<file path="src/rtl/cpu_dyn_branch_predictor.sv">
// Dynamic branch predictor for the fetch stage.
// Per-index table of 2-bit saturating counters plus a tagged BTB. The table
// is trained from execute-stage resolutions. After every reset, an init
// sequencer clears the table one entry per cycle.
module cpu_dyn_branch_predictor #(
    parameter logic [31:0] p_reset_vector = 32'hf0000000,
    parameter int          p_entries      = 16,
    parameter int          p_tag_width    = 8,
    parameter logic [1:0]  p_init_ctr     = 2'b01
) (
    input  logic        i_clk,
    input  logic        i_rst,
    input  logic        i_en,
    input  logic [31:0] i_pc,
    input  logic        i_cond_br,
    input  logic        i_br_instr,
    input  logic        i_jalr_instr,
    input  logic [31:0] i_imm,
    input  logic        i_upd_valid,
    input  logic [31:0] i_upd_pc,
    input  logic        i_upd_cond,
    input  logic        i_upd_taken,
    input  logic [31:0] i_upd_target,
    output logic [31:0] o_predicted_pc,
    output logic        o_predict_taken,
    output logic        o_branch_instr,
    output logic        o_hit,
    output logic        o_ready
);
    localparam int idx_w  = $clog2(p_entries);
    localparam int tag_lo = idx_w + 2;

    typedef enum logic {ST_INIT, ST_RUN} state_t;

    state_t state, state_nxt;
    logic [idx_w-1:0] ptr;

    logic [1:0]             ctr_q    [p_entries];
    logic [p_tag_width-1:0] tag_q    [p_entries];
    logic [31:0]            target_q [p_entries];
    logic [p_entries-1:0]   valid_q;

    logic run;
    assign run = (state == ST_RUN) && !i_rst;

    // Lookup side: index, tag and hit for the fetched PC.
    logic [idx_w-1:0]       l_idx;
    logic [p_tag_width-1:0] l_tag;
    logic                   l_hit;
    logic [31:0]            pc_plus4, pc_plus_imm;

    assign l_idx       = i_pc[tag_lo-1:2];
    assign l_tag       = i_pc[tag_lo +: p_tag_width];
    assign l_hit       = valid_q[l_idx] && (tag_q[l_idx] == l_tag);
    assign pc_plus4    = i_pc + 32'd4;
    assign pc_plus_imm = i_pc + i_imm;

    // Update side: index, tag and hit for the resolved PC.
    logic [idx_w-1:0]       u_idx;
    logic [p_tag_width-1:0] u_tag;
    logic                   u_hit;

    assign u_idx = i_upd_pc[tag_lo-1:2];
    assign u_tag = i_upd_pc[tag_lo +: p_tag_width];
    assign u_hit = valid_q[u_idx] && (tag_q[u_idx] == u_tag);

    // These PC bits do not take part in indexing or tagging.
    logic unused_pc_bits;
    assign unused_pc_bits = ^{i_pc[31:tag_lo+p_tag_width], i_pc[1:0],
                              i_upd_pc[31:tag_lo+p_tag_width], i_upd_pc[1:0]};

    // State register: reset always restarts the init sequence.
    // NOTE: sequential state uses non-blocking assignments so every flop
    // samples pre-edge values regardless of block ordering.
    always_ff @(posedge i_clk) begin
        if (i_rst) state <= ST_INIT;
        else       state <= state_nxt;
    end

    // Next state: leave INIT once the last entry has been cleared.
    always_comb begin
        state_nxt = state;
        if (state == ST_INIT && ptr == {idx_w{1'b1}}) state_nxt = ST_RUN;
    end

    // Output decode for the FSM.
    always_comb begin
        o_ready = run;
    end

    // Init pointer: walks the table once per reset.
    always_ff @(posedge i_clk) begin
        if (i_rst)                  ptr <= '0;
        else if (state == ST_INIT) ptr <= ptr + 1'b1;
    end

    // Table writes: init clears entries, RUN applies resolution updates.
    // NOTE: the table arrays have no reset; the init sequencer clears valid
    // and counters, and tags/targets are don't-care while valid is low.
    always_ff @(posedge i_clk) begin
        if (!i_rst) begin
            if (state == ST_INIT) begin
                ctr_q[ptr]   <= p_init_ctr;
                valid_q[ptr] <= 1'b0;
            end else if (i_upd_valid) begin
                if (u_hit) begin
                    if (i_upd_cond) begin
                        if (i_upd_taken)
                            ctr_q[u_idx] <= (ctr_q[u_idx] == 2'b11) ? 2'b11 : ctr_q[u_idx] + 2'd1;
                        else
                            ctr_q[u_idx] <= (ctr_q[u_idx] == 2'b00) ? 2'b00 : ctr_q[u_idx] - 2'd1;
                    end else if (i_upd_taken) begin
                        target_q[u_idx] <= i_upd_target;
                    end
                end else if (i_upd_cond || i_upd_taken) begin
                    valid_q[u_idx]  <= 1'b1;
                    tag_q[u_idx]    <= u_tag;
                    target_q[u_idx] <= i_upd_target;
                    ctr_q[u_idx]    <= i_upd_cond ? (i_upd_taken ? 2'b10 : 2'b01) : p_init_ctr;
                end
            end
        end
    end

    // Prediction: zero-latency priority decode over the instruction class.
    // NOTE: every output gets a default first so no path can infer a latch.
    always_comb begin
        o_predicted_pc  = pc_plus4;
        o_predict_taken = 1'b0;
        o_hit           = 1'b0;
        if (i_rst) begin
            o_predicted_pc = p_reset_vector;
        end else if (i_en && run) begin
            o_hit = l_hit;
            if (i_br_instr && !i_cond_br) begin
                o_predicted_pc  = pc_plus_imm;
                o_predict_taken = 1'b1;
            end else if (i_jalr_instr) begin
                o_predicted_pc  = l_hit ? target_q[l_idx] : pc_plus4;
                o_predict_taken = l_hit;
            end else if (i_cond_br) begin
                // A cold branch falls back to backward-taken / forward-not-taken.
                o_predict_taken = l_hit ? ctr_q[l_idx][1] : i_imm[31];
                o_predicted_pc  = o_predict_taken ? pc_plus_imm : pc_plus4;
            end
        end
    end

    assign o_branch_instr = (i_br_instr | i_jalr_instr) & i_en;

endmodule

</file>
<file path="config.mk">
export PLATFORM = ihp-sg13g2
export DESIGN_NAME = cpu_dyn_branch_predictor
export DESIGN_NICKNAME = d
export VERILOG_FILES = /design/src/rtl/cpu_dyn_branch_predictor.sv
export SDC_FILE = /design/constraint.sdc
export NUM_CORES = 1
export LEC_CHECK = 0
export ABC_AREA = 1
export BUFFER_PORTS_ARGS = -buffer_cell sg13g2_buf_4
export CORE_MARGIN = 25
export CORE_UTILIZATION = 55
export DETAILED_ROUTE_END_ITERATION = 8
export PLACE_DENSITY = 0.86
export SLEW_MARGIN = 10
export SYNTH_ARGS = -nofsm -noshare
export SYNTH_HDL_FRONTEND = slang
export SYNTH_SLANG_ARGS = --single-unit
</file>
<file path="constraint.sdc">
create_clock -name i_clk -period 3.03 [get_ports i_clk]
set_input_delay 0.1515 -clock i_clk [delete_from_list [all_inputs] [get_ports i_clk]]
set_output_delay 0.1515 -clock i_clk [all_outputs]
set_load 0.05 [all_outputs]
</file>
<file path="ihp-sg13g2_excerpts/config.mk">
# Some lines of ihp-sg13g2/config.mk
# A value set with ?= is a default, which the design's own settings replace.
export DONT_USE_CELLS += \
sg13g2_lgcp_1 \
sg13g2_sighold \
sg13g2_slgcp_1 \
sg13g2_dfrbp_2
export CORE_MARGIN ?= 17.5
export PLACE_DENSITY ?= 0.65
export MIN_ROUTING_LAYER    ?= Metal2
export MAX_ROUTING_LAYER    ?= Metal5
</file>
<file path="ihp-sg13g2_excerpts/tech.lef">
# Some lines of ihp-sg13g2/lef/sg13g2_tech.lef
LAYER Metal1
  TYPE ROUTING ;
  DIRECTION HORIZONTAL ;
  PITCH 0.42 ;
  WIDTH 0.16 ;
END Metal1
LAYER Metal2
  TYPE ROUTING ;
  DIRECTION VERTICAL ;
  PITCH 0.48 ;
  WIDTH 0.20 ;
END Metal2
LAYER Metal3
  TYPE ROUTING ;
  DIRECTION HORIZONTAL ;
  PITCH 0.42 ;
  WIDTH 0.20 ;
END Metal3
LAYER Metal4
  TYPE ROUTING ;
  DIRECTION VERTICAL ;
  PITCH 0.48 ;
  WIDTH 0.20 ;
END Metal4
LAYER Metal5
  TYPE ROUTING ;
  DIRECTION HORIZONTAL ;
  PITCH 0.42 ;
  WIDTH 0.20 ;
END Metal5
# Some lines of ihp-sg13g2/lef/sg13g2_stdcell.lef
SITE CoreSite
  CLASS CORE ;
  SIZE 0.48 BY 3.78 ;
END CoreSite
</file>
<file path="ihp-sg13g2_excerpts/setRC.tcl">
# Some lines of ihp-sg13g2/setRC.tcl
# Resistance in kohm and capacitance in pF, per um of wire. Final timing uses extracted values instead.
set_layer_rc -layer Metal2 -resistance 2.53519E-03 -capacitance 1.69121E-04
set_layer_rc -layer Metal3 -resistance 1.54329E-03 -capacitance 1.82832E-04
set_layer_rc -layer Metal4 -resistance 6.31424E-04 -capacitance 1.66454E-04
set_layer_rc -layer Metal5 -resistance 6.84051E-04 -capacitance 8.57431E-05
set_wire_rc -signal -resistance 2.07259E-03 -capacitance 1.73072E-04
set_wire_rc -clock -resistance 2.48603E-03 -capacitance 1.44812E-04
</file>
<file path="ihp-sg13g2_excerpts/cells.lib">
/* Excerpt of the cell library that the flow read, with its values unchanged. Cells: for some kinds
   of gate, the type with the most total area after synthesis (run 1). Some cells of the worst setup
   path after synthesis (run 1) are included. Delay tables are given for some arcs of that path. Of
   an arc's conditions, only those that set its delay on the path are kept. Other cells, attributes
   and tables are omitted. */
/* ihp-sg13g2/lib/sg13g2_stdcell_typ_1p20V_25C.lib */
library (sg13g2_stdcell_typ_1p20V_25C) {
  delay_model : table_lookup;
  capacitive_load_unit (1,pf);
  leakage_power_unit : "1pW";
  time_unit : "1ns";
  voltage_unit : "1V";
  nom_temperature : 25;
  nom_voltage : 1.2;
  operating_conditions (sg13g2_stdcell_typ_1p20V_25C) {
    process : 1;
    temperature : 25;
    voltage : 1.2;
  }
  lu_table_template (TIMING_DELAY_7x7ds1) {
    variable_1 : input_net_transition;
    variable_2 : total_output_net_capacitance;
  }
  cell (sg13g2_buf_1) {
    area : 7.2576;
    cell_leakage_power : 110.317;
    pin (X) {
      direction : "output";
      function : "A";
    }
    pin (A) {
      direction : "input";
      capacitance : 0.00226339;
      rise_capacitance : 0.00229273;
      fall_capacitance : 0.00223405;
    }
  }
  cell (sg13g2_buf_8) {
    area : 23.5872;
    pin (X) {
      direction : "output";
      function : "A";
      timing () {
        related_pin : "A";
        timing_sense : positive_unate;
        timing_type : combinational;
        cell_fall (TIMING_DELAY_7x7ds1) {
          index_1 ("0.0186, 0.0966, 0.174, 0.3294, 0.6408, 1.263, 2.5074");
          index_2 ("0.001, 0.1872, 0.312, 0.5184, 0.864, 1.44, 2.4");
          values ( \
            "0.0630408, 0.128584, 0.164302, 0.222447, 0.319423, 0.480942, 0.749679", \
            "0.100198, 0.166951, 0.202729, 0.260967, 0.357986, 0.519298, 0.787991", \
            "0.124937, 0.193854, 0.229647, 0.287936, 0.384826, 0.546217, 0.814808", \
            "0.160674, 0.234479, 0.270332, 0.328381, 0.425315, 0.58644, 0.855168", \
            "0.209615, 0.292884, 0.329405, 0.386781, 0.483137, 0.643491, 0.912004", \
            "0.270826, 0.368124, 0.405768, 0.465241, 0.5607, 0.720198, 0.98756", \
            "0.347584, 0.465706, 0.509064, 0.569767, 0.666411, 0.82741, 1.09411" \
          );
        }
      }
    }
    pin (A) {
      direction : "input";
      capacitance : 0.00856578;
      rise_capacitance : 0.00870885;
      fall_capacitance : 0.00842272;
    }
  }
  cell (sg13g2_dfrbpq_1) {
    area : 48.9888;
    cell_leakage_power : 510.516;
    pin (Q) {
      direction : "output";
      function : "IQ";
    }
    pin (CLK) {
      direction : "input";
      capacitance : 0.00276968;
      rise_capacitance : 0.00296935;
      fall_capacitance : 0.00253673;
    }
    pin (D) {
      direction : "input";
      capacitance : 0.00141962;
      rise_capacitance : 0.00140953;
      fall_capacitance : 0.00142972;
    }
    pin (RESET_B) {
      direction : "input";
      capacitance : 0.00508666;
      rise_capacitance : 0.00509659;
      fall_capacitance : 0.00507838;
    }
    ff (IQ,IQN) {
      clear : "RESET_B'";
      clocked_on : "CLK";
      next_state : "D";
    }
  }
  cell (sg13g2_nand2_1) {
    area : 7.2576;
    cell_leakage_power : 81.2456;
    pin (Y) {
      direction : "output";
      function : "!(A*B)";
    }
    pin (A) {
      direction : "input";
      capacitance : 0.00288593;
      rise_capacitance : 0.00292764;
      fall_capacitance : 0.00284422;
    }
    pin (B) {
      direction : "input";
      capacitance : 0.00297812;
      rise_capacitance : 0.00309603;
      fall_capacitance : 0.0028602;
    }
  }
  cell (sg13g2_nor4_1) {
    area : 10.8864;
    pin (Y) {
      direction : "output";
      function : "!(A+B+C+D)";
      timing () {
        related_pin : "D";
        timing_sense : negative_unate;
        timing_type : combinational;
        cell_rise (TIMING_DELAY_7x7ds1) {
          index_1 ("0.0186, 0.0966, 0.174, 0.3294, 0.6408, 1.263, 2.5074");
          index_2 ("0.001, 0.0234, 0.039, 0.0648, 0.108, 0.18, 0.3");
          values ( \
            "0.0712824, 0.340684, 0.524092, 0.827121, 1.33399, 2.17858, 3.58569", \
            "0.0957404, 0.36616, 0.550425, 0.854404, 1.36177, 2.2068, 3.61504", \
            "0.114737, 0.393262, 0.577371, 0.881373, 1.38924, 2.23396, 3.64324", \
            "0.142229, 0.450934, 0.636209, 0.939482, 1.44672, 2.29249, 3.70033", \
            "0.181979, 0.553765, 0.752806, 1.06226, 1.56895, 2.41377, 3.82111", \
            "0.239627, 0.705366, 0.941185, 1.28362, 1.81035, 2.65385, 4.05714", \
            "0.326447, 0.919395, 1.21411, 1.62979, 2.23262, 3.13332, 4.55137" \
          );
        }
      }
    }
    pin (A) {
      direction : "input";
      capacitance : 0.00298675;
      rise_capacitance : 0.0029524;
      fall_capacitance : 0.00302109;
    }
    pin (B) {
      direction : "input";
      capacitance : 0.003003;
      rise_capacitance : 0.00299387;
      fall_capacitance : 0.00301212;
    }
    pin (C) {
      direction : "input";
      capacitance : 0.00297233;
      rise_capacitance : 0.00298617;
      fall_capacitance : 0.00295848;
    }
    pin (D) {
      direction : "input";
      capacitance : 0.00283259;
      rise_capacitance : 0.00292446;
      fall_capacitance : 0.00274073;
    }
  }
  cell (sg13g2_o21ai_1) {
    area : 9.072;
    cell_leakage_power : 126.64;
    pin (Y) {
      direction : "output";
      function : "!((A1+A2)*B1)";
    }
    pin (A1) {
      direction : "input";
      capacitance : 0.00337155;
      rise_capacitance : 0.00346418;
      fall_capacitance : 0.00327892;
    }
    pin (A2) {
      direction : "input";
      capacitance : 0.0033406;
      rise_capacitance : 0.00352754;
      fall_capacitance : 0.00315366;
    }
    pin (B1) {
      direction : "input";
      capacitance : 0.00320963;
      rise_capacitance : 0.00329962;
      fall_capacitance : 0.00311964;
    }
  }
  cell (sg13g2_xnor2_1) {
    area : 14.5152;
    pin (Y) {
      direction : "output";
      function : "!(A^B)";
      timing () {
        related_pin : "B";
        timing_sense : positive_unate;
        timing_type : combinational;
        when : "A";
        cell_fall (TIMING_DELAY_7x7ds1) {
          index_1 ("0.0186, 0.0966, 0.174, 0.3294, 0.6408, 1.263, 2.5074");
          index_2 ("0.001, 0.0234, 0.039, 0.0648, 0.108, 0.18, 0.3");
          values ( \
            "0.0719399, 0.16319, 0.226812, 0.332832, 0.510714, 0.807499, 1.30246", \
            "0.103958, 0.197621, 0.261463, 0.36738, 0.544958, 0.841922, 1.3369", \
            "0.124748, 0.219568, 0.283388, 0.389361, 0.566959, 0.863857, 1.35867", \
            "0.154555, 0.252014, 0.315671, 0.421833, 0.598694, 0.895938, 1.39053", \
            "0.19492, 0.296388, 0.360298, 0.466335, 0.643191, 0.939194, 1.43381", \
            "0.244924, 0.354675, 0.419307, 0.524735, 0.701758, 0.997893, 1.49123", \
            "0.304219, 0.432399, 0.497355, 0.60497, 0.782212, 1.07803, 1.5721" \
          );
        }
      }
    }
    pin (A) {
      direction : "input";
      capacitance : 0.00562179;
      rise_capacitance : 0.00565498;
      fall_capacitance : 0.0055886;
    }
    pin (B) {
      direction : "input";
      capacitance : 0.00508831;
      rise_capacitance : 0.00510961;
      fall_capacitance : 0.00506701;
    }
  }
}
</file>
; ---- The excerpt's cells in the synthesized netlist (run 1)
[synth_cell_usage]
columns = cell, n, total_area_um2
row1 = dfrbpq_1, 693, 33949.2
row2 = o21ai_1, 828, 7511.6
row3 = nand2_1, 954, 6923.8
row4 = buf_1, 336, 2438.6
row5 = xnor2_1, 36, 522.5
row6 = nor4_1, 18, 196.0
row7 = buf_8, 5, 117.9
row8 = other types (28), 1553, 13995.8
row9 = total, 4423, 65655.4

; ---- Slew, load and delay along the worst setup path after synthesis (run 1)
; OpenSTA, ideal clock, no wires.
[synth_launch]
path_type = input to output
input_arrival_ns = 0.1515
[synth_arcs]
columns = cell, pins, edges, input_transition_ns, load_cap_pF, cell_delay_ns
row1 = buf_16, A -> X, rise -> rise, 0.0000, 0.0290, 0.0525
row2 = nand2_2, B -> Y, rise -> fall, 0.0204, 0.0084, 0.0503
row3 = buf_8, A -> X, fall -> fall, 0.0376, 0.0311, 0.0828
row4 = inv_1, A -> Y, fall -> rise, 0.0278, 0.0259, 0.0970
row5 = buf_2, A -> X, rise -> rise, 0.1120, 0.0298, 0.1433
row6 = buf_1, A -> X, rise -> rise, 0.0731, 0.0298, 0.1570
row7 = a221oi_1, B2 -> Y, rise -> fall, 0.1299, 0.0031, 0.0990
row8 = a22oi_1, A1 -> Y, fall -> rise, 0.0780, 0.0033, 0.0893
row9 = o21ai_1, B1 -> Y, rise -> fall, 0.0788, 0.0112, 0.0962
row10 = xnor2_1, B -> Y, fall -> fall, 0.0846, 0.0058, 0.1192
row11 = nor4_1, A -> Y, fall -> rise, 0.0612, 0.0090, 0.2249
row12 = o21ai_1, A2 -> Y, rise -> fall, 0.2133, 0.0031, 0.0911
row13 = nor2_1, A -> Y, fall -> rise, 0.0532, 0.0204, 0.1688
row14 = nor2_2, B -> Y, rise -> fall, 0.1842, 0.0252, 0.1188
row15 = nor2_1, B -> Y, fall -> rise, 0.0815, 0.0027, 0.0645
row16 = buf_2, A -> X, rise -> rise, 0.0533, 0.0302, 0.1178
row17 = inv_1, A -> Y, rise -> fall, 0.0726, 0.0263, 0.1105
row18 = nand2_1, A -> Y, fall -> rise, 0.0926, 0.0530, 0.2108
row19 = a21oi_1, B1 -> Y, rise -> fall, 0.2271, 0.0027, 0.0694
row20 = nor4_1, D -> Y, fall -> rise, 0.0649, 0.0500, 0.6692
[synth_path_end]
arrival_time_ns = 2.9839
t_required_ns = 2.8785
setup_slack_ns = -0.1054

==> results of run 1 <==
[final cells by class]
cell class | instances | area, µm² | area share (%)
flip-flops and latches | 693 | 33900 | 40.3
repair buffers | 967 | 11200 | 13.3
clock buffers | 114 | 5150 | 6.12
multi-input cells | 3110 | 27500 | 32.6
inverters | 254 | 1430 | 1.70
tie cells | 693 | 5030 | 5.97
[sequential cells by signal, indices dropped and copies added (netlist names)]
signal,count
tag_q,128
ctr_q,32
target_q,512
valid_q,16
state,1
ptr,4
[metal layers]
| layer | vias up | share of wire (%) | track usage [%] |
|---|---|---|---|
| Metal5 | - | 0.81 | 0.286 |
| Metal4 | 73 | 11 | 1.67 |
| Metal3 | 2607 | 42 | 21.2 |
| Metal2 | 17400 | 47 | 35.2 |
| Metal1 | 17600 | - | - |
[kinds of logic after synthesis]
group / count (synthesis) / share of synthesized area [%]
AOI/OAI and AO/OA: 1316 / 19.2
xor gates and xnor gates: 47 / 1.04
buffers and inverters: 619 / 6.62
DFF: 693 / 51.7
muxes: 4 / 0.111
other: 1 / 0.0111
and+or+nand+nor: 1743 / 21.3
[where the power goes]
part           internal (W)  switching (W)
logic              0.000452       0.000942
registers            0.0125      0.0000514
clock network       0.00543        0.00282
total                0.0184        0.00382
[final timing paths]
kind                    startpoint                 end  slack, ns  depth (start not counted)
setup / recovery           i_pc[3]  o_predicted_pc[31]      -0.42                         44
hold / removal    i_upd_target[17]     target_q[9][17]       0.05                          3
setup reg to reg       tag_q[8][0]     target_q[10][5]       0.24                         21
hold reg to reg    target_q[5][28]     target_q[5][28]       0.28                          2
[metrics by stage]
stage / util [%] / total power [W] / instances / setup WS [ns] / setup TNS, ns
final: 71.0 / 0.0222 / 5831 / -0.417 / -2.55
after global routing: 71.0 / 0.0227 / 5831 / -0.634 / -4.77
after CTS: 70.9 / 0.0221 / 5845 / -0.115 / -0.464
after detailed placement: 65.5 / 0.0139 / 5595 / -0.215 / -1.25
after global placement: 65.5 / 0.0139 / 5594 / -0.113 / -0.349
after floorplan: - / 0.0134 / 5115 / 0.0340 / 0
[critical path: cells and delay by family]
family / cells / cell delay (ns)
AOI/OAI and AO/OA: 2 / 0.13
xor gates and xnor gates: 1 / 0.11
buffers and inverters: 15 / 0.78
and+or+nand+nor: 26 / 2.10
[cells in the final DEF, fill, tap and decap left out, drive strengths merged]
cell | netlist | layout
and2 | 15 | 15
dlygate4sd3 | 0 | 21
a22oi | 205 | 205
tiehi | 1 | 693
mux2 | 4 | 4
and3 | 4 | 4
nor3 | 16 | 16
nand4 | 6 | 6
o21ai | 828 | 828
dfrbpq | 693 | 693
nand2 | 970 | 970
nor2 | 158 | 158
nand3b | 1 | 1
xnor2 | 36 | 36
a21o | 25 | 25
nor2b | 17 | 17
a221oi | 37 | 37
or4 | 5 | 5
nand2b | 250 | 250
inv | 254 | 254
nand3 | 283 | 283
nor4 | 18 | 18
xor2 | 11 | 11
a21oi | 221 | 221
buf | 365 | 1060
[repair_timing]
item	CTS	global route
setup buffers	119	26
resized for setup	22	57
pin swaps	23	21
endpoints found under the setup margin	22	33
hold buffers	21	0
hold endpoints to repair	35	0
==> summary.txt, run 1 <==
Yosys
  • Number of synthesized register bits: 693
  • Average instance area after synthesis: 14.8 µm²
  • Cell types occupying the most area after synthesis: sg13g2_dfrbpq_1, sg13g2_o21ai_1, sg13g2_nand2_1
  • Share of the synthesized area in the top cell type: 51.7%
  • Primary flip-flop cell chosen by synthesis mapping: sg13g2_dfrbpq_1
  • Number of different library cells in the post-synthesis netlist: 35
  • Post-synth design cell area: 65700 µm²
  • Most used standard cells in the synthesized netlist: sg13g2_nand2_1, sg13g2_o21ai_1, sg13g2_dfrbpq_1
  • Part of the Yosys area used for sequential elements: 51.7%
  • Largest area contributor in the synthesized netlist: sg13g2_dfrbpq_1
  • Count leader, synth: sg13g2_nand2_1
  • Count of warnings emitted by yosys: 1
  • Number of standard cells after synthesis: 4423

Floorplanning
  • Row cnt: 91
  • Area of the die: 156000 µm²
  • I/O Pins: 173
  • Initial cell density of the core: 55.4%
  • Die H: 396 µm
  • Tap cell count: 0
  • Area of the placeable core: 119000 µm²
  • Width of the chip: 396 µm

Critical path
  • Maximum net fanout on the critical path: 3
  • Endpoint arrival time on the critical path: 3.30 ns
  • CP max stage cell: sg13g2_nor3_2
  • CP endpoint kind: primary output
  • Worst setup SP type: input pin
  • CP Class: input pin to primary output
  • Data required time at the worst endpoint: 2.88 ns
  • Max incr delay on CP: 0.12 ns

Global routing
  • Pin count of the biggest net entering global routing: 17
  • Via count of the first global-routing pass: 35.3k
  • Global-route total usage across every layer: 14.2%
  • First-pass GRT wire length: 262 mm
  • Antenna violations before repair: 0
  • Total overflow reported by the global router: 0

Final layout
  • Net count reported at finish: 5960
  • Total of fill cells in the finished design: 5074
  • Share of final-layout standard cells stronger than drive strength 1: 10.9%
  • Cell area after layout: 84200 µm²
  • Final antenna diode count: 0
  • Layout-stage area growth over the synthesis result: 28.2%

Detailed routing
  • Via count: 37.6k
  • Routed WL: 175 mm
  • Total routed wire length on the Metal2 layer: 82.0 mm
  • Vias per inst: 6.45
  • Number of DRC markers after the initial detailed-route iteration: 3657
  • Metal4 Wirelength: 18.8 mm
  • First drt pass iteration count: 5
  • Routed wire length on Metal3: 72.7 mm
  • Count of nets left with antenna violations after detail routing: 0
  • Wirelength per Cell: 30.0 µm
  • Count of unresolved DRC violations after routing: 0

Clock network
  • Max clock buf depth: 3
  • Insertion delay to the later sink of the worst-skew pair: 0.35 ns
  • Clock root buffer: sg13g2_buf_16
  • Number of H-tree levels: 4
  • Num CTS Buffers: 104
  • Number of clock sinks: 693
  • CTS tree: built
  • Clock-pin slew of the registers on the worst-case setup and hold paths: 0.02 ns

Pwr
  • Peak supply drop: 0.00881 V
  • Power Dens Cells: 264 nW/µm²
  • Pleak: 2790 nW

Place
  • Post-detailed-placement half-perimeter wirelength: 128 mm
  • Number of port buffers: 152
  • Placed cell area: 77600 µm²
  • Final GP Congestion: 0.542

Status
  • Run status: complete, but fails checks
  • Violated checks: fanout limit, setup timing

Timing
  • Final count of pins violating max slew: 0
  • Final count of negative-setup-slack endpoints: 10
  • Final-report hold violation count: 0
  • Minimum period implied by the final worst setup slack: 3.45 ns
  • Tightest Pin Transition: 0.505 ns
  • Final WS setup: -0.417 ns
  • Headroom to the max-slew limit: 79.8%
  • Final cycle utilization of the critical path: 114%
  • Number of max-fanout violations in the final report: 1
  • Highest attainable clock frequency: 290 MHz
  • RSZ-0062 raised after global routing: true
  • Minimum hold slack: 0.0506 ns
  • Final Skew: 0.0103 ns

Worst hold path
  • Kind of path behind the tightest hold check: input pin to flip-flop

Run
  • Max-capacitance violation count: 0
Note: power is estimated with default switching activity, not from simulation.
==> run 2, diff against run 1 <==
--- a/config.mk
+++ b/config.mk
@@ -5,9 +5,8 @@
 export SDC_FILE = /design/constraint.sdc
 export NUM_CORES = 1
 export LEC_CHECK = 0
-export ABC_AREA = 1
+export ABC_AREA = 0
 export BUFFER_PORTS_ARGS = -buffer_cell sg13g2_buf_4
-export CORE_MARGIN = 25
 export CORE_UTILIZATION = 55
 export DETAILED_ROUTE_END_ITERATION = 8
 export PLACE_DENSITY = 0.86
==> run 2 against run 1 <==
Compared with the run above: the run ends with fanout limit unresolved; register-to-register slack better by 0.10 ns; synthesized area is 0.79% higher; worst hold slack better by 0.11 ns; count of clock-buffer cells in the layout stayed put; wire length is 24% lower; power is 1.3% lower; sequential share of layout area is 2.7 points higher; critical endpoint unchanged; largest cell class unchanged; largest power group unchanged.
==> summary.txt, run 2 <==
Timing
  • Final setup TNS: 0 ns
  • Final-report hold violation count: 0
  • Tightest Pin Transition: 0.894 ns
  • Minimum period implied by the final worst setup slack: 2.90 ns
  • Final count of pins violating max slew: 0
  • Number of max-fanout violations in the final report: 1
  • Highest attainable clock frequency: 344 MHz
  • Final cycle utilization of the critical path: 95.8%
  • Headroom to the max-slew limit: 64.4%
  • Final Skew: 0.0110 ns
  • Final count of negative-setup-slack endpoints: 0

Critical path
  • CP endpoint kind: primary output
  • CP max stage cell: sg13g2_nand4_1
  • Data required time at the worst endpoint: 2.88 ns
  • CP Class: input pin to primary output
  • Max incr delay on CP: 0.27 ns
  • Largest delay share family, worst path: simple AND/OR/NAND/NOR gates
  • Cells along the critical path: buf_4 -> buf_4 -> and4_2 -> nand4_1 -> buf_2 -> nor2_2 -> nand4_1 -> nor4_2 -> and2_2 -> and4_2 -> nand2_2 -> nor2_2 -> nand4_1 -> xor2_1 -> a221oi_1 -> buf_4
  • Worst setup SP type: input pin
  • Maximum net fanout on the critical path: 8
  • Sum of buffers and inverters on the critical path: 4
  • Endpoint arrival time on the critical path: 2.75 ns

Final layout
  • Register with the highest flop count: target_q
  • Final core utilization: 66.2%
  • Layout-stage area growth over the synthesis result: 19.2%
  • Flip-flop count of the largest register, all copies and words added: 512
  • Biggest registers after layout: target_q: 512 flops, tag_q: 128 flops, ctr_q: 32 flops
  • Net count reported at finish: 3789
  • Share of final-layout standard cells stronger than drive strength 1: 10.1%
  • Cell area after layout: 78900 µm²
  • Commonest non-fill, non-tap cells in the layout: sg13g2_dfrbpq_1, sg13g2_tiehi, sg13g2_mux2_1, sg13g2_buf_1, sg13g2_mux4_1

Worst hold path
  • Kind of path behind the tightest hold check: input pin to flip-flop

Yosys
  • Post-synth design cell area: 66200 µm²
  • Cell types occupying the most area after synthesis: sg13g2_dfrbpq_1, sg13g2_mux2_1, sg13g2_mux4_1
  • Average instance area after synthesis: 24.8 µm²
  • Part of the Yosys area used for sequential elements: 51.3%
  • Largest area contributor in the synthesized netlist: sg13g2_dfrbpq_1
  • Compound-gate portion of the synthesized area: 2.99%
  • Number of different library cells in the post-synthesis netlist: 37
  • Number of synthesized register bits: 693
  • Number of standard cells after synthesis: 2664
  • Share of the synthesized area in the top cell type: 51.3%
  • Count leader, synth: sg13g2_dfrbpq_1
  • Multiplexer fraction of the synthesized cell area: 33.9%
  • Xor and xnor fraction of the mapped netlist area: 2.24%
  • Most used standard cells in the synthesized netlist: sg13g2_dfrbpq_1, sg13g2_mux2_1, sg13g2_mux4_1
  • Primary flip-flop cell chosen by synthesis mapping: sg13g2_dfrbpq_1
  • Count of warnings emitted by yosys: 1
  • Largest family of logic cells by synthesized area: multiplexers
  • Simple-Gate Fraction of Synth Area: 4.49%

Detailed routing
  • Total routed wire length on the Metal2 layer: 69.1 mm
  • Via count: 23.6k
  • Count of nets left with antenna violations after detail routing: 0
  • Metal4 Wirelength: 5.13 mm
  • Number of DRC markers after the initial detailed-route iteration: 1541
  • Wirelength per Cell: 36.1 µm
  • Routed WL: 132 mm
  • First drt pass iteration count: 5
  • Routed wire length on Metal3: 57.8 mm
  • Vias per inst: 6.44
  • Count of unresolved DRC violations after routing: 0

Place
  • Placed cell area: 73000 µm²
  • Post-detailed-placement half-perimeter wirelength: 98.0 mm
  • Final GP Congestion: 0.506
  • Number of port buffers: 152

Clock network
  • CTS tree: built
  • Num CTS Buffers: 104
  • Insertion delay to the later sink of the worst-skew pair: 0.35 ns
  • Max clock buf depth: 3
  • Clock root buffer: sg13g2_buf_16
  • Number of H-tree levels: 4
  • Clock-pin slew of the registers on the worst-case setup and hold paths: 0.02 ns
  • Number of clock sinks: 693

Floorplanning
  • Die H: 382 µm
  • Row cnt: 91
  • Initial cell density of the core: 55.5%
  • Tap cell count: 0
  • Area of the die: 146000 µm²
  • Width of the chip: 382 µm
  • Area of the placeable core: 119000 µm²
  • I/O Pins: 173

Global routing
  • First-pass GRT wire length: 196 mm
  • Global-route total usage across every layer: 11.5%
  • Antenna violations before repair: 0
  • Via count of the first global-routing pass: 24.7k
  • Pin count of the biggest net entering global routing: 17
  • Total overflow reported by the global router: 0

Pwr
  • Power Dens Cells: 278 nW/µm²
  • Pleak: 3130 nW
  • Peak supply drop: 0.00665 V

Run
  • Max-capacitance violation count: 0

Status
  • Run status: complete, but fails checks
  • Violated checks: fanout limit
-- run 2: changes by cell type after synthesis, sizes merged, moves of 24 or more --
cell,before,now
nand2,970,77
a22oi,205,25
nand3,283,23
a21oi,221,65
xnor2,36,60
mux4,0,262
inv,254,31
a221oi,37,12
and2,15,50
nand2b,250,17
mux2,4,687
xor2,11,42
nor2,158,83
o21ai,828,72
-- run 2: logic make-up (layout without fill, tap and decap cells) --
| logic type | after synthesis | after routing |
|---|---|---|
| AND/OR/NAND/NOR | 344 | 344 |
| multiplexers | 949 | 949 |
| flip-flops | 693 | 693 |
| AO/OA/AOI/OAI | 197 | 197 |
| buffers and inverters | 378 | 682 |
| XOR/XNOR | 102 | 102 |
| other | 1 | 694 |
-- run 2: routing by layer --
| metal | share of wire (%) | GRT usage (%) |
|---|---|---|
| Metal5 | 0.0091 | 0 |
| Metal4 | 3.9 | 0.371 |
| Metal3 | 44 | 18.2 |
| Metal2 | 52 | 28.6 |
-- run 2: layout make-up --
type / count / area, µm²
repair buffers: 537 / 5680
clock buffers: 114 / 5150
tie cells: 693 / 5030
inverters: 31 / 169
fillers: 4961 / 40300
flip-flops and latches: 693 / 33900
multi-input cells: 1592 / 28900
diodes: 1 / 5.44
-- run 2: what timing repair did --
action / 4_1_cts / 5_1_grt
hold endpoints to repair: 71 / 0
pin swaps: 3 / 14
setup buffers: 5 / 9
gates resized for setup: 3 / 23
hold buffers: 35 / 0
setup endpoints to repair: 24 / 31
-- run 2: path summary, 6_finish.rpt --
path,endpoint,from,slack [ns],cells after the start
hold reg to reg,target_q[12][2],target_q[12][2],0.31,1
hold / removal,ptr[3],i_rst,0.16,3
setup / recovery,o_predicted_pc[31],i_pc[3],0.13,16
setup reg to reg,target_q[3][5],tag_q[7][0],0.34,11
-- run 2: stage by stage --
stage               cells  hold slack, ns  worst slack [ns]  power [W]
finish               3661           0.160             0.127     0.0220
global route         3660          0.0979         -0.000743     0.0224
detailed placement   3497           0.310           -0.0183     0.0138
global placement     3497           0.305           -0.0164     0.0138
CTS                  3651           0.102           0.00228     0.0219
floorplan            3356           0.290             0.320     0.0135
-- run 2: power breakdown --
part	internal [W]	switching, W
Clock	0.00543	0.00276
Sequential	0.0124	0.0000152
Combinational	0.000665	0.000656
-- run 2: worst register-to-register path, stage by stage, from the launching register on --
cell,delay [ns]
sg13g2_dfrbpq_1,0.19
sg13g2_mux4_1,0.22
sg13g2_mux4_1,0.21
sg13g2_xor2_1,0.11
sg13g2_nor4_1,0.09
sg13g2_nand3_1,0.09
sg13g2_inv_1,0.05
sg13g2_a21oi_1,0.19
sg13g2_and2_1,0.16
sg13g2_nor2b_1,0.71
sg13g2_buf_4,0.36
sg13g2_mux2_1,0.18
==> run 3, diff against run 2 <==
==> constraint.sdc (replaced) <==
create_clock -name i_clk -period 2.4 [get_ports i_clk]
set_input_delay 0.12 -clock i_clk [delete_from_list [all_inputs] [get_ports i_clk]]
set_output_delay 0.12 -clock i_clk [all_outputs]
set_load 0.05 [all_outputs]
==> run 3 against run 2 <==
Compared with the run above: the run ends with fanout limit, setup timing unresolved; worst setup slack worse by 0.54 ns; sequential power is 26% higher; clock skew is 0.015 ns higher; clock power is 27% higher; critical endpoint is now o_predicted_pc[30]; largest cell class unchanged; largest power group unchanged.
==> summary.txt, run 3 (synthesis gave the netlist of run 2 again) <==
Final layout
  • Final antenna diode count: 0
  • Share of final-layout standard cells stronger than drive strength 1: 14.4%
  • Cell area after layout: 83400 µm²
  • Net count reported at finish: 4014
  • Biggest registers after layout: target_q: 512 flops, tag_q: 128 flops, ctr_q: 32 flops
  • Most common library cell in the layout ignoring fill and taps: sg13g2_tiehi
  • Layout Cells excl Fill: 3885
  • Register with the highest flop count: target_q
  • Layout-stage area growth over the synthesis result: 26.0%
  • Commonest non-fill, non-tap cells in the layout: sg13g2_tiehi, sg13g2_dfrbpq_1, sg13g2_mux2_1, sg13g2_buf_1, sg13g2_mux4_1
  • Flip-flop count of the largest register, all copies and words added: 512

Global routing
  • Layer with the highest usage: Metal2
  • Metal4 track demand over resource: 0.557%
  • Via count of the first global-routing pass: 26.3k
  • Pin count of the biggest net entering global routing: 17
  • Global-route total usage across every layer: 12.7%
  • Metal2 GRT Util: 31.7%
  • Metal3 Use GR: 19.7%
  • Total overflow reported by the global router: 0
  • First-pass GRT wire length: 214 mm
  • Antenna violations before repair: 1

Status
  • Run status: complete, but fails checks
  • Violated checks: fanout limit, setup timing

Pwr
  • Peak supply drop: 0.00455 V
  • Pleak: 3010 nW
  • Power Dens Cells: 335 nW/µm²

Timing
  • Final cycle utilization of the critical path: 117%
  • Minimum hold slack: 0.139 ns
  • Number of max-fanout violations in the final report: 1
  • Final Skew: 0.0257 ns
  • Minimum period implied by the final worst setup slack: 2.81 ns
  • Final count of negative-setup-slack endpoints: 33
  • Headroom to the max-slew limit: 79.1%
  • Highest attainable clock frequency: 356 MHz
  • RSZ-0062 raised after global routing: true
  • Final count of pins violating max slew: 0
  • Final-report hold violation count: 0
  • Tightest Pin Transition: 0.525 ns
  • Final WS setup: -0.412 ns

Place
  • Final GP Congestion: 0.513
  • Dpl cells: 3716
  • Number of port buffers: 152
  • Setup WS pre-CTS: -0.410 ns
  • Placed cell area: 76700 µm²
  • Post-detailed-placement half-perimeter wirelength: 103 mm

Detailed routing
  • First drt pass iteration count: 5
  • Vias per inst: 6.55
  • Wirelength per Cell: 38.2 µm
  • Count of nets left with antenna violations after detail routing: 0
  • Routed WL: 148 mm
  • Number of DRC markers after the initial detailed-route iteration: 1749
  • Count of unresolved DRC violations after routing: 0
  • Via count: 25.4k

Floorplanning
  • Tap cell count: 0
  • Row cnt: 91
  • Initial cell density of the core: 55.5%
  • Area of the placeable core: 119000 µm²
  • Die H: 382 µm
  • I/O Pins: 173
  • Width of the chip: 382 µm
  • Area of the die: 146000 µm²

Clock network
  • Insertion delay to the later sink of the worst-skew pair: 0.35 ns
  • Clock root buffer: sg13g2_buf_16
  • Number of clock sinks: 693
  • Clock-pin slew of the registers on the worst-case setup and hold paths: 0.02 ns
  • Num CTS Buffers: 104
  • Number of H-tree levels: 4
  • CTS tree: built
  • Max clock buf depth: 3

Critical path
  • CP max stage cell: sg13g2_mux2_1
  • Maximum net fanout on the critical path: 6
  • CP Class: flip-flop to primary output
  • Largest delay share family, worst path: multiplexers
  • Cells along the critical path: mux4_1 -> mux2_1 -> mux2_1 -> xnor2_1 -> nand4_1 -> buf_4 -> nor3_2 -> mux2_1 -> nand3b_1 -> buf_4 -> and2_1 -> buf_8 -> nor2_2 -> buf_2 -> nand2_2 -> a21oi_2 -> a221oi_1 -> buf_4
  • Sum of buffers and inverters on the critical path: 5
  • Endpoint arrival time on the critical path: 2.69 ns
  • Worst setup SP type: flip-flop
  • Max incr delay on CP: 0.20 ns
  • CP endpoint kind: primary output
  • Flop2flop setup slack: 0.02 ns
  • Data required time at the worst endpoint: 2.28 ns

Worst hold path
  • Kind of path behind the tightest hold check: input pin to flip-flop

Run
  • Max-capacitance violation count: 0
## run 3: per-layer routing
| layer | wire length, µm | share of wire, % | up-vias |
|---|---|---|---|
| Metal3 | 62700 | 42 | 902 |
| Metal1 | - | - | 12300 |
| Metal5 | 256 | 0.17 | - |
| Metal2 | 78200 | 53 | 12200 |
| Metal4 | 7180 | 4.8 | 18 |
## run 3: layout make-up
class / instances / area, µm²
clock buffers: 114 / 5150
fillers: 4499 / 35800
inverters: 31 / 174
multi-input cells: 1592 / 29100
flip-flops and latches: 693 / 34000
tie cells: 693 / 5030
repair buffers: 762 / 10000
## run 3: final timing paths
check / end / startpoint / cells after the start
setup / recovery: o_predicted_pc[30] / tag_q[11][4] / 18
hold / removal: target_q[11][5] / i_upd_target[5] / 3
setup reg to reg: target_q[2][16] / tag_q[15][4] / 16
hold reg to reg: target_q[9][4] / target_q[9][4] / 1
## run 3: worst register-to-register path, stage delays in order (launching register included)
cell             delay (ns)
sg13g2_dfrbpq_1        0.17
sg13g2_buf_1           0.07
sg13g2_buf_1           0.06
sg13g2_buf_1           0.07
sg13g2_mux4_1          0.22
sg13g2_mux4_1          0.21
sg13g2_xor2_1          0.12
sg13g2_nor4_2          0.11
sg13g2_buf_2           0.12
sg13g2_nand3_1         0.15
sg13g2_inv_1           0.09
sg13g2_a21oi_2         0.11
sg13g2_and2_2          0.15
sg13g2_and2_2          0.17
sg13g2_buf_1           0.13
sg13g2_buf_4           0.14
sg13g2_mux2_1          0.16
## run 3: power breakdown
| group | total [W] | switching (W) | internal, W |
|---|---|---|---|
| clock network | 0.0104 | 0.00358 | 0.00686 |
| registers | 0.0157 | 0.0000186 | 0.0157 |
| logic | 0.00181 | 0.000883 | 0.000925 |
## run 3: repair_timing
action	CTS	global route
endpoints found under the setup margin	176	442
hold buffers	33	0
gates cloned	0	0
pin swaps	22	25
resized for setup	83	41
setup buffers	15	16
hold endpoints to repair	82	0
## run 3: stage by stage
stage / setup TNS [ns] / utilization (%) / total power [W]
2_1_floorplan: -0.0775 / - / 0.0171
3_3_place_gp: -22.69 / 64.4 / 0.0175
3_5_place_dp: -23.24 / 64.4 / 0.0175
4_1_cts: -9.61 / 69.7 / 0.0278
5_1_grt: -22.79 / 70.0 / 0.0284
6_report: -10.44 / 70.0 / 0.0280
